===== src/rtl/dispatch_queue_2pusher.sv =====
// dispatch_queue_2pusher
//   In-order FIFO with two enqueue lanes and one dequeue port.
//   Lane 0 is the older lane. Lane 1 is accepted only together with lane 0,
//   and its entry goes in directly behind lane 0's entry.
//   There is no bypass path: an entry appears on out_* one cycle after it is accepted.
//
// Ports
//   sys_clk            clock, rising edge
//   sys_rst_n          asynchronous active-low reset (clears head/tail/count)
//   in0_valid/in0_data lane 0 enqueue request and payload
//   in1_valid/in1_data lane 1 enqueue request and payload
//   in0_ready          at least one free entry (from registered count)
//   in1_ready          at least two free entries (from registered count)
//   out_valid/out_data head entry present / head payload
//   out_ready          consumer accepts the head entry
//   occupancy          registered entry count; present only when
//                      DISPATCH_QUEUE_2PUSHER_OCC_EN is defined
module dispatch_queue_2pusher #(
    parameter int WIDTH = 8,
    parameter int DEPTH = 4
) (
    input  logic             sys_clk,
    input  logic             sys_rst_n,
    input  logic             in0_valid,
    input  logic [WIDTH-1:0] in0_data,
    input  logic             in1_valid,
    input  logic [WIDTH-1:0] in1_data,
    output logic             in0_ready,
    output logic             in1_ready,
    output logic             out_valid,
    output logic [WIDTH-1:0] out_data,
    input  logic             out_ready
`ifdef DISPATCH_QUEUE_2PUSHER_OCC_EN
    ,
    output logic [$clog2(DEPTH):0] occupancy
`endif
);

    localparam int PW = $clog2(DEPTH);
    localparam int CW = PW + 1;

    logic [PW-1:0]    head_q, head_d;
    logic [PW-1:0]    tail_q, tail_d;
    logic [PW-1:0]    tail1;
    logic [CW-1:0]    count_q, count_d;
    logic [WIDTH-1:0] mem_q [DEPTH];
    logic [WIDTH-1:0] mem_d [DEPTH];

    logic       push0;
    logic       push1;
    logic       pop;
    logic [1:0] n_push;

    // The readies look only at the registered count. A dequeue in the same
    // cycle does not make room early, so out_ready has no combinational
    // path to either ready.
    assign in0_ready = (count_q != CW'(DEPTH));
    assign in1_ready = (count_q <= CW'(DEPTH - 2));
    assign out_valid = (count_q != '0);
    assign out_data  = mem_q[head_q];
    assign tail1     = tail_q + PW'(1);

`ifdef DISPATCH_QUEUE_2PUSHER_OCC_EN
    assign occupancy = count_q;
`endif

    always_comb begin
        push0   = in0_valid && in0_ready;
        push1   = in1_valid && in1_ready && push0;
        pop     = out_valid && out_ready;
        n_push  = {1'b0, push0} + {1'b0, push1};
        head_d  = head_q + PW'(pop);
        tail_d  = tail_q + PW'(n_push);
        count_d = count_q + CW'(n_push) - CW'(pop);
        mem_d   = mem_q;
        if (push0) mem_d[tail_q] = in0_data;
        if (push1) mem_d[tail1]  = in1_data;
    end

    always_ff @(posedge sys_clk or negedge sys_rst_n) begin
        if (!sys_rst_n) begin
            head_q  <= '0;
            tail_q  <= '0;
            count_q <= '0;
        end else begin
            head_q  <= head_d;
            tail_q  <= tail_d;
            count_q <= count_d;
        end
    end

    // Storage is not reset; entries are only ever read after being written.
    always_ff @(posedge sys_clk) begin
        mem_q <= mem_d;
    end

endmodule


===== config.mk =====
export PLATFORM = asap7
export DESIGN_NAME = dispatch_queue_2pusher
export DESIGN_NICKNAME = d
export VERILOG_FILES = /design/src/rtl/dispatch_queue_2pusher.sv
export SDC_FILE = /design/constraint.sdc
export NUM_CORES = 1
export LEC_CHECK = 0
export BUFFER_PORTS_ARGS = -buffer_cell BUFx2_ASAP7_75t_R
export CAP_MARGIN = 20
export CORE_ASPECT_RATIO = 1.1
export CORE_MARGIN = 0.5
export CORE_UTILIZATION = 53
export CORNER = TC
export DETAILED_ROUTE_END_ITERATION = 16
export GPL_TIMING_DRIVEN = 0
export PLACE_DENSITY = 0.78
export SKIP_LAST_GASP = 1
export SLEW_MARGIN = 10
export SYNTH_ARGS = -nofsm -noshare
export SYNTH_HDL_FRONTEND = slang
export SYNTH_SLANG_ARGS = --single-unit

===== constraint.sdc =====
# times in ps, capacitances in fF
create_clock -name sys_clk -period 300 [get_ports sys_clk]
set_clock_uncertainty 10 [all_clocks]
set_input_delay 75 -clock sys_clk [delete_from_list [all_inputs] [get_ports sys_clk]]
set_output_delay 75 -clock sys_clk [all_outputs]
set_load 0.5 [all_outputs]

==> metrics.txt, run 1 <==
# TYPE chip_impl_metric gauge
chip_impl_metric{name="grt_start_max_net_pins",unit=""} 14
chip_impl_metric{name="clock_latency",unit="ps"} 54
chip_impl_metric{name="power.static_leakage",unit="uW"} 0.0326
chip_impl_metric{name="final_area",unit="um^2"} 40.1
chip_impl_metric{name="htree_num_levels",unit=""} 2
chip_impl_metric{name="drv.max_cap_violation_count",unit=""} 0
chip_impl_metric{name="first_global_vias",unit=""} 2234
chip_impl_info{name="crit_path_end_kind",value="primary output"} 1
chip_impl_info{name="setup_repair_after_global_routing_missed_its_margin",value="true"} 1
chip_impl_metric{name="cts.reportedPaths.clkPinSlew",unit="ps"} 38
chip_impl_metric{name="cp_data_required_time",unit="ps"} 215
chip_impl_metric{name="placed_cell_area",unit="um^2"} 37.4
chip_impl_info{name="failing_checks",value="setup timing"} 1
chip_impl_metric{name="peakVddDrop",unit="mV"} 5.17
chip_impl_metric{name="core-area",unit="um^2"} 60.4
chip_impl_metric{name="tns",unit="ps"} -265
chip_impl_metric{name="layout.filler_cells",unit=""} 324
chip_impl_metric{name="drive_above_1_share",unit="%"} 50.8
chip_impl_metric{name="wire_length_of_the_first_global_routing_pass",unit="um"} 1070
chip_impl_metric{name="num_io_pins",unit=""} 32
chip_impl_metric{name="num_antenna_cells",unit=""} 0
chip_impl_metric{name="post-dp-hpwl",unit="um"} 460
chip_impl_metric{name="syn_to_final_growth",unit="%"} 20.9
chip_impl_metric{name="r2r.worst_path.cells",unit=""} 8
chip_impl_metric{name="crit_path_max_fanout",unit=""} 6
chip_impl_metric{name="gr-usage-all-layers",unit="%"} 11.3
chip_impl_metric{name="clock_tree_buf_depth",unit=""} 2
chip_impl_info{name="clockRootBuffer",value="BUFx2_ASAP7_75t_R"} 1
chip_impl_metric{name="grt_overflow",unit=""} 0
chip_impl_metric{name="max_clock_freq",unit="MHz"} 2990
chip_impl_metric{name="syn_area_per_cell",unit="um^2"} 0.137
chip_impl_metric{name="drtPass1Iterations",unit=""} 4
chip_impl_metric{name="final_cycle_utilization_of_the_critical_path",unit="%"} 111
chip_impl_info{name="timing.rr.end",value="mem_q[2]"} 1
chip_impl_metric{name="reg2reg_setup_slack",unit="ps"} 2
chip_impl_metric{name="powerDensity",unit="nW/um^2"} 28500
chip_impl_info{name="hold_class",value="primary input to async pin"} 1
chip_impl_metric{name="fp-row-count",unit=""} 30
chip_impl_metric{name="report.final.setup_viol",unit=""} 8
chip_impl_metric{name="floorplan.die.width",unit="um"} 8.54
chip_impl_metric{name="die_area",unit="um^2"} 79.4
chip_impl_metric{name="drt_first_iter_violations",unit=""} 76
chip_impl_metric{name="place_congestion",unit=""} 0.516
chip_impl_metric{name="portBuffers",unit=""} 31
chip_impl_metric{name="min_period",unit="ps"} 334
chip_impl_metric{name="syn_area",unit="um^2"} 33.2
chip_impl_metric{name="route.antenna.remaining_nets",unit=""} 0
chip_impl_metric{name="detail_route.wirelength",unit="um"} 677
chip_impl_info{name="critical_path_start",value="head_q[0]"} 1
chip_impl_metric{name="final-max-slew-violation-count",unit=""} 0
chip_impl_info{name="outcome",value="finished with violations"} 1
chip_impl_info{name="setup.worst_path.class",value="flip-flop to primary output"} 1
chip_impl_info{name="postSynth.topFlopCell",value="DFFHQNx1_ASAP7_75t_R"} 1
chip_impl_metric{name="worstMarginPinSlew",unit="ps"} 65.2
chip_impl_metric{name="count_of_state_elements_after_synthesis",unit=""} 39
chip_impl_metric{name="synth_seq_area_share",unit="%"} 36.1
chip_impl_metric{name="worstSetupPathDepth",unit=""} 6
chip_impl_metric{name="floorplan.initialDensity",unit="%"} 55.0
chip_impl_metric{name="dr_total_vias",unit=""} 2500
chip_impl_metric{name="cts.sinks",unit=""} 39
chip_impl_metric{name="drt-wirelength-per-cell",unit="um"} 1.89
chip_impl_info{name="start_kind",value="flip-flop"} 1
chip_impl_info{name="worstPathCellList",value="BUFx6f, BUFx12f, NAND2x1, OA211x2, AO21x1, BUFx2"} 1
chip_impl_info{name="crit_path_top_delay_cell",value="DFFASRHQNx1_ASAP7_75t_R"} 1
chip_impl_metric{name="report.final.hold_viol_count",unit=""} 0
chip_impl_metric{name="critical_path_buf_inv_count",unit=""} 3
chip_impl_info{name="layout.cells.most_common",value="BUFx2_ASAP7_75t_R"} 1
chip_impl_metric{name="tritoncts.num_buffers",unit=""} 5
chip_impl_info{name="layout_common_cells",value="BUFx2_ASAP7_75t_R (36), DFFHQNx1_ASAP7_75t_R (32), OA21x2_ASAP7_75t_R (27), INVx1_ASAP7_75t_R (27), NAND2x1_ASAP7_75t_R (20)"} 1
chip_impl_metric{name="count_of_unique_library_cells_instantiated_by_yosys",unit=""} 29
chip_impl_metric{name="final_core_utilization",unit="%"} 66.4
chip_impl_info{name="worst_path_dominant_cell_family",value="flip-flops"} 1
chip_impl_metric{name="post_layout_worst_setup_margin",unit="ps"} -34.0
chip_impl_metric{name="crit_arrival",unit="ps"} 249
chip_impl_metric{name="post_synth_inst_count",unit=""} 242
chip_impl_info{name="cts_tree",value="done"} 1
chip_impl_info{name="timing.critical_path.to",value="out_data[6]"} 1
chip_impl_metric{name="slew-limit-headroom",unit="%"} 79.6
chip_impl_metric{name="yosys_warnings",unit=""} 1
chip_impl_metric{name="remaining_drcs",unit=""} 0
chip_impl_metric{name="nNetsFinal",unit=""} 320
chip_impl_metric{name="dp_slack",unit="ps"} -22.8
chip_impl_metric{name="die-height",unit="um"} 9.30
chip_impl_metric{name="cp_slowest_stage_delay",unit="ps"} 65
chip_impl_metric{name="route.detailed.vias_per_inst",unit=""} 6.96
chip_impl_info{name="crit-reg2reg-launch",value="count_q[0]"} 1
chip_impl_metric{name="async_flop_share",unit="%"} 17.9
## worst min path at each step
stage	endpoint	slack (ps)	depth (start not counted)
6_report	count_q[2]	14	2
5_1_grt	count_q[2]	12	2
4_1_cts	count_q[2]	15	2
3_5_place_dp	mem_q[0]	56	2
3_3_place_gp	mem_q[0]	55	2
2_1_floorplan	count_q[0]	44	0
## cells by family (layout without fill, tap and decap cells)
family                   after synthesis  after routing  synth area share, %
AO/OA/AOI/OAI                         86             86                 31.5
XOR/XNOR                               8              8                 3.91
adder cells (fa/ha/maj)                1              1                0.615
buffers and inverters                 48             99                 10.7
flip-flops                            39             39                 36.1
other                                  1              7                0.132
AND/OR/NAND/NOR                       59             59                 17.0
## sequential cells by signal, summed over array words and instances, names as in the netlist
register / flops
tail_q: 2
mem_q: 32
head_q: 2
count_q: 3
## through the flow
stage | instances | power [uW] | hold WS, ps
floorplan | 248 | 880 | 43.8
global placement | 339 | 973 | 55.1
detailed placement | 339 | 979 | 55.7
CTS | 358 | 1130 | 14.7
global route | 359 | 1180 | 12.4
finish | 359 | 1140 | 14.4
## synthesized netlist by cell type (2+ instances only)
master                   count  area, um^2
DFFHQNx1_ASAP7_75t_R        32        9.33
INVx1_ASAP7_75t_R           28        1.22
OA21x2_ASAP7_75t_R          27        2.76
NAND2x1_ASAP7_75t_R         21        1.84
AO21x1_ASAP7_75t_R          15        1.31
AO222x2_ASAP7_75t_R         15        2.62
AO221x1_ASAP7_75t_R         14        2.04
NOR2x1_ASAP7_75t_R          14        1.22
OA211x2_ASAP7_75t_R         11        1.28
BUFx6f_ASAP7_75t_R           8        1.17
BUFx2_ASAP7_75t_R            7       0.510
DFFASRHQNx1_ASAP7_75t_R      7        2.65
XNOR2x2_ASAP7_75t_R          7        1.12
AND3x1_ASAP7_75t_R           6       0.525
OR2x2_ASAP7_75t_R            6       0.525
AND2x2_ASAP7_75t_R           5       0.437
AND2x4_ASAP7_75t_R           3       0.437
BUFx3_ASAP7_75t_R            3       0.262
AO21x2_ASAP7_75t_R           2       0.204
NAND2x2_ASAP7_75t_R          2       0.292
## worst reg2reg max path: stages (launching register included)
cell,delay [ps]
DFFASRHQNx1_ASAP7_75t_R,69
BUFx6f_ASAP7_75t_R,25
BUFx3_ASAP7_75t_R,19
BUFx3_ASAP7_75t_R,19
AO21x1_ASAP7_75t_R,21
AO221x1_ASAP7_75t_R,38
OR2x2_ASAP7_75t_R,28
BUFx6f_ASAP7_75t_R,21
AO222x2_ASAP7_75t_R,45
## per-layer routing
layer	GRT usage [%]	vias to the layer above	wire (um)	part of all wire (%)
M1	-	956	-	-
M2	27.2	1357	249	37
M3	22.7	163	341	50
M4	2.18	24	70	10
M5	2.68	0	16	2.4
M6	0	0	0	0
M7	0	-	0	0
## area by class of cell
| cell class | count | area, um^2 | area share [%] |
|---|---|---|---|
| tie cells | 7 | 0.306 | 0.763 |
| inverters | 28 | 1.25 | 3.13 |
| well taps | 60 | 1.75 | 4.36 |
| plain buffers | 18 | 2.60 | 6.47 |
| flip-flops and latches | 39 | 12.0 | 29.9 |
| clock buffers | 7 | 0.685 | 1.71 |
| clock inverters | 1 | 0.0729 | 0.182 |
| repair buffers | 45 | 3.81 | 9.49 |
| multi-input cells | 154 | 17.7 | 44.0 |
## where the power goes
| group | leakage, uW | switching (uW) | internal, uW |
|---|---|---|---|
| Clock | 0.000861 | 53.5 | 38.3 |
| Sequential | 0.00860 | 47.0 | 299 |
| Combinational | 0.0231 | 281 | 425 |
## repair_timing
action                     in CTS  in global routing
setup buffers                  11                  2
setup endpoints to repair      11                 11
pin swaps                       6                  2
gates cloned                    1                  0
resized for setup              23                  4
hold endpoints to repair        5                  0
hold buffers                    1                  0
(Power assumes the default switching activity.)
==> run 2: changes to the inputs <==
--- a/config.mk
+++ b/config.mk
@@ -7,13 +7,12 @@
 export LEC_CHECK = 0
 export BUFFER_PORTS_ARGS = -buffer_cell BUFx2_ASAP7_75t_R
 export CAP_MARGIN = 20
-export CORE_ASPECT_RATIO = 1.1
 export CORE_MARGIN = 0.5
 export CORE_UTILIZATION = 53
 export CORNER = TC
 export DETAILED_ROUTE_END_ITERATION = 16
 export GPL_TIMING_DRIVEN = 0
-export PLACE_DENSITY = 0.78
+export PLACE_DENSITY_LB_ADDON = 0.15
 export SKIP_LAST_GASP = 1
 export SLEW_MARGIN = 10
 export SYNTH_ARGS = -nofsm -noshare
==> metrics.txt, run 2 (same netlist as run 1, synthesis figures left out) <==
# TYPE chip_impl_metric gauge
chip_impl_metric{name="detail_route.wirelength",unit="um"} 690
chip_impl_metric{name="power.net_switching",unit="uW"} 375
chip_impl_metric{name="route.detailed.vias_per_inst",unit=""} 6.86
chip_impl_metric{name="powerDensity",unit="nW/um^2"} 28100
chip_impl_info{name="start_kind",value="flip-flop"} 1
chip_impl_metric{name="post-dp-hpwl",unit="um"} 466
chip_impl_metric{name="wire_length_of_the_first_global_routing_pass",unit="um"} 1050
chip_impl_info{name="timing.rr.end",value="count_q[2]"} 1
chip_impl_metric{name="num_antenna_cells",unit=""} 0
chip_impl_metric{name="drv.max_cap_violation_count",unit=""} 0
chip_impl_metric{name="nNetsFinal",unit=""} 320
chip_impl_info{name="crit-reg2reg-launch",value="count_q[1]"} 1
chip_impl_metric{name="die-height",unit="um"} 8.91
chip_impl_metric{name="portBuffers",unit=""} 31
chip_impl_metric{name="report.final.setup_viol",unit=""} 8
chip_impl_metric{name="drive_above_1_share",unit="%"} 51.0
chip_impl_metric{name="grt_overflow",unit=""} 0
chip_impl_metric{name="p_total",unit="uW"} 1110
chip_impl_info{name="setup.worst_path.class",value="flip-flop to primary output"} 1
chip_impl_metric{name="cts.sinks",unit=""} 39
chip_impl_metric{name="max_clock_freq",unit="MHz"} 2960
chip_impl_info{name="cts_tree",value="done"} 1
chip_impl_info{name="hold_class",value="primary input to async pin"} 1
chip_impl_metric{name="share_comb_of_total_power",unit="%"} 62.5
chip_impl_metric{name="dr_total_vias",unit=""} 2443
chip_impl_metric{name="num_io_pins",unit=""} 32
chip_impl_metric{name="floorplan.initialDensity",unit="%"} 54.1
chip_impl_metric{name="fp-row-count",unit=""} 29
chip_impl_metric{name="p_sw_share",unit="%"} 33.7
chip_impl_metric{name="cp_data_required_time",unit="ps"} 215
chip_impl_info{name="largest_register",value="mem_q"} 1
chip_impl_metric{name="place_congestion",unit=""} 0.541
chip_impl_metric{name="htree_num_levels",unit=""} 2
chip_impl_info{name="biggestRegsByFlops",value="mem_q: 32 flops, count_q: 3 flops"} 1
chip_impl_metric{name="worstMarginPinSlew",unit="ps"} 67.8
chip_impl_metric{name="grt_start_max_net_pins",unit=""} 14
chip_impl_info{name="setup_repair_after_global_routing_missed_its_margin",value="true"} 1
chip_impl_metric{name="gr-usage-all-layers",unit="%"} 11.1
chip_impl_metric{name="report.final.hold_viol_count",unit=""} 0
chip_impl_metric{name="dp_slack",unit="ps"} -17.7
chip_impl_metric{name="min_period",unit="ps"} 338
chip_impl_metric{name="register_share_of_total_power",unit="%"} 31.1
chip_impl_metric{name="core-area",unit="um^2"} 61.3
chip_impl_metric{name="reg2reg_setup_slack",unit="ps"} 4
chip_impl_metric{name="cts.reportedPaths.clkPinSlew",unit="ps"} 37
chip_impl_metric{name="crit_arrival",unit="ps"} 253
chip_impl_info{name="crit_path_end_kind",value="primary output"} 1
chip_impl_metric{name="route.antenna.remaining_nets",unit=""} 0
chip_impl_info{name="layout.cells.most_common",value="BUFx2_ASAP7_75t_R"} 1
chip_impl_metric{name="drtPass1Iterations",unit=""} 4
chip_impl_metric{name="floorplan.die.width",unit="um"} 8.91
chip_impl_metric{name="peakVddDrop",unit="mV"} 5.75
chip_impl_metric{name="tritoncts.num_buffers",unit=""} 5
chip_impl_metric{name="layout.filler_cells",unit=""} 331
chip_impl_metric{name="drt-wirelength-per-cell",unit="um"} 1.94
chip_impl_metric{name="die_area",unit="um^2"} 79.4
chip_impl_metric{name="largest_register_ff_count",unit=""} 32
chip_impl_metric{name="clock_latency",unit="ps"} 54
chip_impl_metric{name="power.static_leakage",unit="uW"} 0.0319
chip_impl_metric{name="cellInternalPower",unit="uW"} 737
chip_impl_info{name="failing_checks",value="setup timing"} 1
chip_impl_metric{name="drt_first_iter_violations",unit=""} 52
chip_impl_info{name="clockRootBuffer",value="BUFx2_ASAP7_75t_R"} 1
chip_impl_metric{name="remaining_drcs",unit=""} 0
chip_impl_info{name="outcome",value="finished with violations"} 1
chip_impl_info{name="layout_common_cells",value="BUFx2_ASAP7_75t_R (40), DFFHQNx1_ASAP7_75t_R (32), OA21x2_ASAP7_75t_R (27)"} 1
chip_impl_metric{name="final_cycle_utilization_of_the_critical_path",unit="%"} 113
chip_impl_metric{name="slew-limit-headroom",unit="%"} 78.8
chip_impl_metric{name="crit_path_max_fanout",unit=""} 10
chip_impl_metric{name="first_global_vias",unit=""} 2173
chip_impl_metric{name="share_clk_of_total_power",unit="%"} 6.4
chip_impl_metric{name="r2r.worst_path.cells",unit=""} 8
chip_impl_metric{name="post_layout_worst_setup_margin",unit="ps"} -37.6
chip_impl_metric{name="clock_tree_buf_depth",unit=""} 2
chip_impl_metric{name="final-max-slew-violation-count",unit=""} 0
chip_impl_metric{name="syn_to_final_growth",unit="%"} 19.4
[run 2: per-stage QoR]
step | instances | setup TNS [ps] | instance area [um^2] | util, % | hold slack, ps
floorplan | 248 | 0 | 33.4 | - | 43.8
global placement | 337 | -48.0 | 37.4 | 61.0 | 55.8
detailed placement | 337 | -59.4 | 37.4 | 61.0 | 55.5
CTS | 353 | -277 | 39.2 | 63.9 | 0.320
global route | 356 | -356 | 39.6 | 64.6 | 12.8
finish | 356 | -285 | 39.6 | 64.6 | 15.5
[run 2: how the worst max path moves through the flow]
stage	start	to	slack, ps	cells after the start
6_report	head_q[0]	out_data[6]	-38	6
2_1_floorplan	count_q[2]	count_q[2]	4	8
4_1_cts	head_q[0]	out_data[6]	-36	6
5_1_grt	head_q[0]	out_data[6]	-45	6
3_3_place_gp	in1_valid	count_q[2]	-18	8
3_5_place_dp	in1_valid	count_q[2]	-18	8
[run 2: layout make-up]
type	instances	area (um^2)	share of cell area [%]
buffer	18	2.57	6.48
sequential	39	12.0	30.3
clock buffer	7	0.510	1.29
inverter	28	1.27	3.20
tap	58	1.69	4.27
timing repair buffer	45	3.63	9.16
multi-input combinational	154	17.7	44.6
tie	7	0.306	0.773
[run 2: power groups by stage]
stage	clock network [uW]	registers (uW)	logic [uW]
after floorplan	0	348	532
after global placement	0	352	622
after detailed placement	0	352	627
after CTS	71.3	345	680
after global routing	74.9	350	722
final	71.1	345	695
[run 2: what timing repair did]
action | 4_1_cts | 5_1_grt
hold endpoints to repair | 0 | 7
endpoints found under the setup margin | 10 | 20
setup buffers | 10 | 3
hold buffers | 0 | 1
gates resized for setup | 15 | 6
pin swaps | 1 | 6
[run 2: metal layers]
metal | share of wire, % | GRT usage, % | routed length [um] | up-vias
M7 | 0 | 0 | 0 | -
M2 | 37 | 24.7 | 253 | 1309
M3 | 52 | 24.1 | 356 | 146
M4 | 8.7 | 2.37 | 60 | 33
M5 | 2.8 | 2.52 | 19 | 0
M6 | 0 | 0 | 0 | 0
M1 | - | - | - | 955
[run 2: critical path, stage by stage, from the launching register on]
cell,delay [ps]
DFFASRHQNx1_ASAP7_75t_R,66
BUFx6f_ASAP7_75t_R,24
BUFx12f_ASAP7_75t_R,21
NAND2x1_ASAP7_75t_R,8
OA211x2_ASAP7_75t_R,35
AO21x1_ASAP7_75t_R,23
BUFx2_ASAP7_75t_R,18
==> run 3: changes to the inputs <==
--- a/config.mk
+++ b/config.mk
@@ -7,8 +7,10 @@
 export LEC_CHECK = 0
 export BUFFER_PORTS_ARGS = -buffer_cell BUFx2_ASAP7_75t_R
 export CAP_MARGIN = 20
+export CELL_PAD_IN_SITES_DETAIL_PLACEMENT = 0
+export CELL_PAD_IN_SITES_GLOBAL_PLACEMENT = 1
 export CORE_MARGIN = 0.5
-export CORE_UTILIZATION = 53
+export CORE_UTILIZATION = 42
 export CORNER = TC
 export DETAILED_ROUTE_END_ITERATION = 16
 export GPL_TIMING_DRIVEN = 0
==> metrics.txt, run 3 (same netlist as run 1, synthesis figures left out) <==
# TYPE chip_impl_metric gauge
chip_impl_metric{name="drt_first_iter_violations",unit=""} 74
chip_impl_metric{name="cp_data_required_time",unit="ps"} 215
chip_impl_info{name="cts_tree",value="done"} 1
chip_impl_metric{name="gr-usage-all-layers",unit="%"} 9.59
chip_impl_info{name="outcome",value="finished with violations"} 1
chip_impl_metric{name="floorplan.initialDensity",unit="%"} 43.6
chip_impl_info{name="crit_path_end_kind",value="primary output"} 1
chip_impl_metric{name="report.final.setup_viol",unit=""} 8
chip_impl_metric{name="post-dp-hpwl",unit="um"} 485
chip_impl_metric{name="powerDensity",unit="nW/um^2"} 28400
chip_impl_metric{name="cts.sinks",unit=""} 39
chip_impl_metric{name="post_layout_worst_setup_margin",unit="ps"} -35.6
chip_impl_metric{name="wl_m2",unit="um"} 292
chip_impl_info{name="timing.rr.end",value="mem_q[6]"} 1
chip_impl_metric{name="clock_tree_buf_depth",unit=""} 2
chip_impl_metric{name="tritoncts.num_buffers",unit=""} 5
chip_impl_metric{name="route.antenna.remaining_nets",unit=""} 0
chip_impl_metric{name="drv.max_cap_violation_count",unit=""} 0
chip_impl_info{name="layout_common_cells",value="BUFx2_ASAP7_75t_R (39), DFFHQNx1_ASAP7_75t_R (32), OA21x2_ASAP7_75t_R (27)"} 1
chip_impl_metric{name="syn_to_final_growth",unit="%"} 21.3
chip_impl_metric{name="final-max-slew-violation-count",unit=""} 0
chip_impl_metric{name="place_congestion",unit=""} 0.527
chip_impl_metric{name="htree_num_levels",unit=""} 2
chip_impl_metric{name="dr_wl_m4",unit="um"} 55
chip_impl_metric{name="ff_latch_area",unit="um^2"} 12.0
chip_impl_metric{name="layout.filler_cells",unit=""} 429
chip_impl_metric{name="detail_route.wirelength",unit="um"} 757
chip_impl_info{name="setup_repair_after_global_routing_missed_its_margin",value="true"} 1
chip_impl_metric{name="min_period",unit="ps"} 336
chip_impl_info{name="crit_path_top_delay_cell",value="DFFASRHQNx1_ASAP7_75t_R"} 1
chip_impl_metric{name="num_io_pins",unit=""} 32
chip_impl_metric{name="core-area",unit="um^2"} 76.0
chip_impl_metric{name="p_total",unit="uW"} 1140
chip_impl_metric{name="reg2reg_setup_slack",unit="ps"} 5
chip_impl_metric{name="critical_path_buf_inv_count",unit=""} 3
chip_impl_metric{name="cp_slowest_stage_delay",unit="ps"} 65
chip_impl_info{name="clockRootBuffer",value="BUFx2_ASAP7_75t_R"} 1
chip_impl_metric{name="remaining_drcs",unit=""} 0
chip_impl_metric{name="wire_length_of_the_first_global_routing_pass",unit="um"} 1150
chip_impl_metric{name="floorplan.die.width",unit="um"} 9.89
chip_impl_metric{name="portBuffers",unit=""} 31
chip_impl_metric{name="die_area",unit="um^2"} 97.7
chip_impl_metric{name="nNetsFinal",unit=""} 321
chip_impl_info{name="worst_path_dominant_cell_family",value="flip-flops"} 1
chip_impl_metric{name="peakVddDrop",unit="mV"} 4.89
chip_impl_metric{name="slew-limit-headroom",unit="%"} 83.1
chip_impl_metric{name="drtPass1Iterations",unit=""} 4
chip_impl_metric{name="tns",unit="ps"} -269
chip_impl_metric{name="largest_register_ff_count",unit=""} 32
chip_impl_metric{name="m3WireLength",unit="um"} 397
chip_impl_metric{name="die-height",unit="um"} 9.89
chip_impl_metric{name="fp-row-count",unit=""} 32
chip_impl_metric{name="grt_overflow",unit=""} 0
chip_impl_metric{name="power.static_leakage",unit="uW"} 0.0326
chip_impl_metric{name="first_global_vias",unit=""} 2251
chip_impl_info{name="hold_class",value="primary input to async pin"} 1
chip_impl_info{name="worstPathCellList",value="BUFx6f, BUFx12f, NAND2x1, OA211x2, AO21x1, BUFx2"} 1
chip_impl_metric{name="drive_above_1_share",unit="%"} 51.5
chip_impl_metric{name="worstMarginPinSlew",unit="ps"} 54.1
chip_impl_info{name="biggestRegsByFlops",value="mem_q: 32 flops, count_q: 3 flops"} 1
chip_impl_metric{name="multi_input_area",unit="um^2"} 17.7
chip_impl_info{name="layout.cells.most_common",value="BUFx2_ASAP7_75t_R"} 1
chip_impl_metric{name="max_clock_freq",unit="MHz"} 2980
chip_impl_metric{name="final_cycle_utilization_of_the_critical_path",unit="%"} 112
chip_impl_info{name="crit-reg2reg-launch",value="count_q[0]"} 1
chip_impl_metric{name="clock_latency",unit="ps"} 54
chip_impl_metric{name="route.detailed.vias_per_inst",unit=""} 6.92
chip_impl_info{name="setup.worst_path.class",value="flip-flop to primary output"} 1
chip_impl_metric{name="num_antenna_cells",unit=""} 0
chip_impl_metric{name="crit_arrival",unit="ps"} 251
chip_impl_metric{name="dr_total_vias",unit=""} 2512
chip_impl_metric{name="timing.hold.ws",unit="ps"} 14.3
chip_impl_metric{name="r2r.worst_path.cells",unit=""} 8
chip_impl_metric{name="drt-wirelength-per-cell",unit="um"} 2.09
chip_impl_metric{name="grt_start_max_net_pins",unit=""} 14
chip_impl_metric{name="crit_path_max_fanout",unit=""} 6
chip_impl_info{name="failing_checks",value="setup timing"} 1
chip_impl_info{name="start_kind",value="flip-flop"} 1
chip_impl_metric{name="report.final.hold_viol_count",unit=""} 0
chip_impl_metric{name="cts.reportedPaths.clkPinSlew",unit="ps"} 38
chip_impl_info{name="largest_register",value="mem_q"} 1
## run 3: area by class of cell
class / count / area share, %
multi-input cells: 154 / 44.0
flip-flops and latches: 39 / 29.8
repair buffers: 46 / 9.35
plain buffers: 18 / 6.59
well taps: 64 / 4.64
inverters: 28 / 3.15
clock buffers: 7 / 1.70
tie cells: 7 / 0.761
## run 3: worst max path at each step
stage	startpoint	end	slack (ps)	depth (start not counted)
2_1_floorplan	count_q[2]	count_q[2]	4	8
3_3_place_gp	in1_valid	count_q[2]	-21	8
3_5_place_dp	in1_valid	count_q[2]	-22	8
4_1_cts	head_q[0]	out_data[6]	-37	6
5_1_grt	head_q[0]	out_data[6]	-43	6
6_report	head_q[0]	out_data[6]	-36	6
## run 3: routing by layer
layer  GRT usage, %  part of all wire (%)  vias up
M3             21.0                    52      121
M7                0                     0        -
M6                0                     0        0
M5             1.81                   1.6        0
M4             1.99                   7.3       25
M1                -                     -      957
M2             21.4                    39     1409
## run 3: repair_timing
action,CTS,global route
gates resized for setup,20,4
endpoints found under the setup margin,10,17
endpoints found under the hold margin,0,7
hold buffers,0,1
setup buffers,10,4
pin swaps,2,5
gates cloned,1,0
## run 3: stage by stage
| step | std cells | util (%) | setup slack [ps] | area (um^2) |
|---|---|---|---|---|
| 5_1_grt | 363 | 52.9 | -43.1 | 40.2 |
| 3_3_place_gp | 343 | 49.4 | -21.1 | 37.6 |
| 2_1_floorplan | 248 | - | 4.23 | 33.4 |
| 6_report | 363 | 52.9 | -35.6 | 40.2 |
| 4_1_cts | 359 | 52.2 | -36.5 | 39.7 |
| 3_5_place_dp | 343 | 49.4 | -21.8 | 37.6 |
## run 3: power by group
part | leakage [uW] | switching [uW] | internal, uW
Combinational | 0.0232 | 287 | 422
Clock | 0.000784 | 50.6 | 37.0
Sequential | 0.00860 | 46.0 | 299
Total | 0.0326 | 383 | 758
## run 3: worst reg2reg max path: cells and delay by family, from the launching register on
kind,cells,stage delay (ps)
AOI/OAI and AO/OA,3,102
buffers and inverters,4,85
DFF,1,67
and+or+nand+nor,1,28
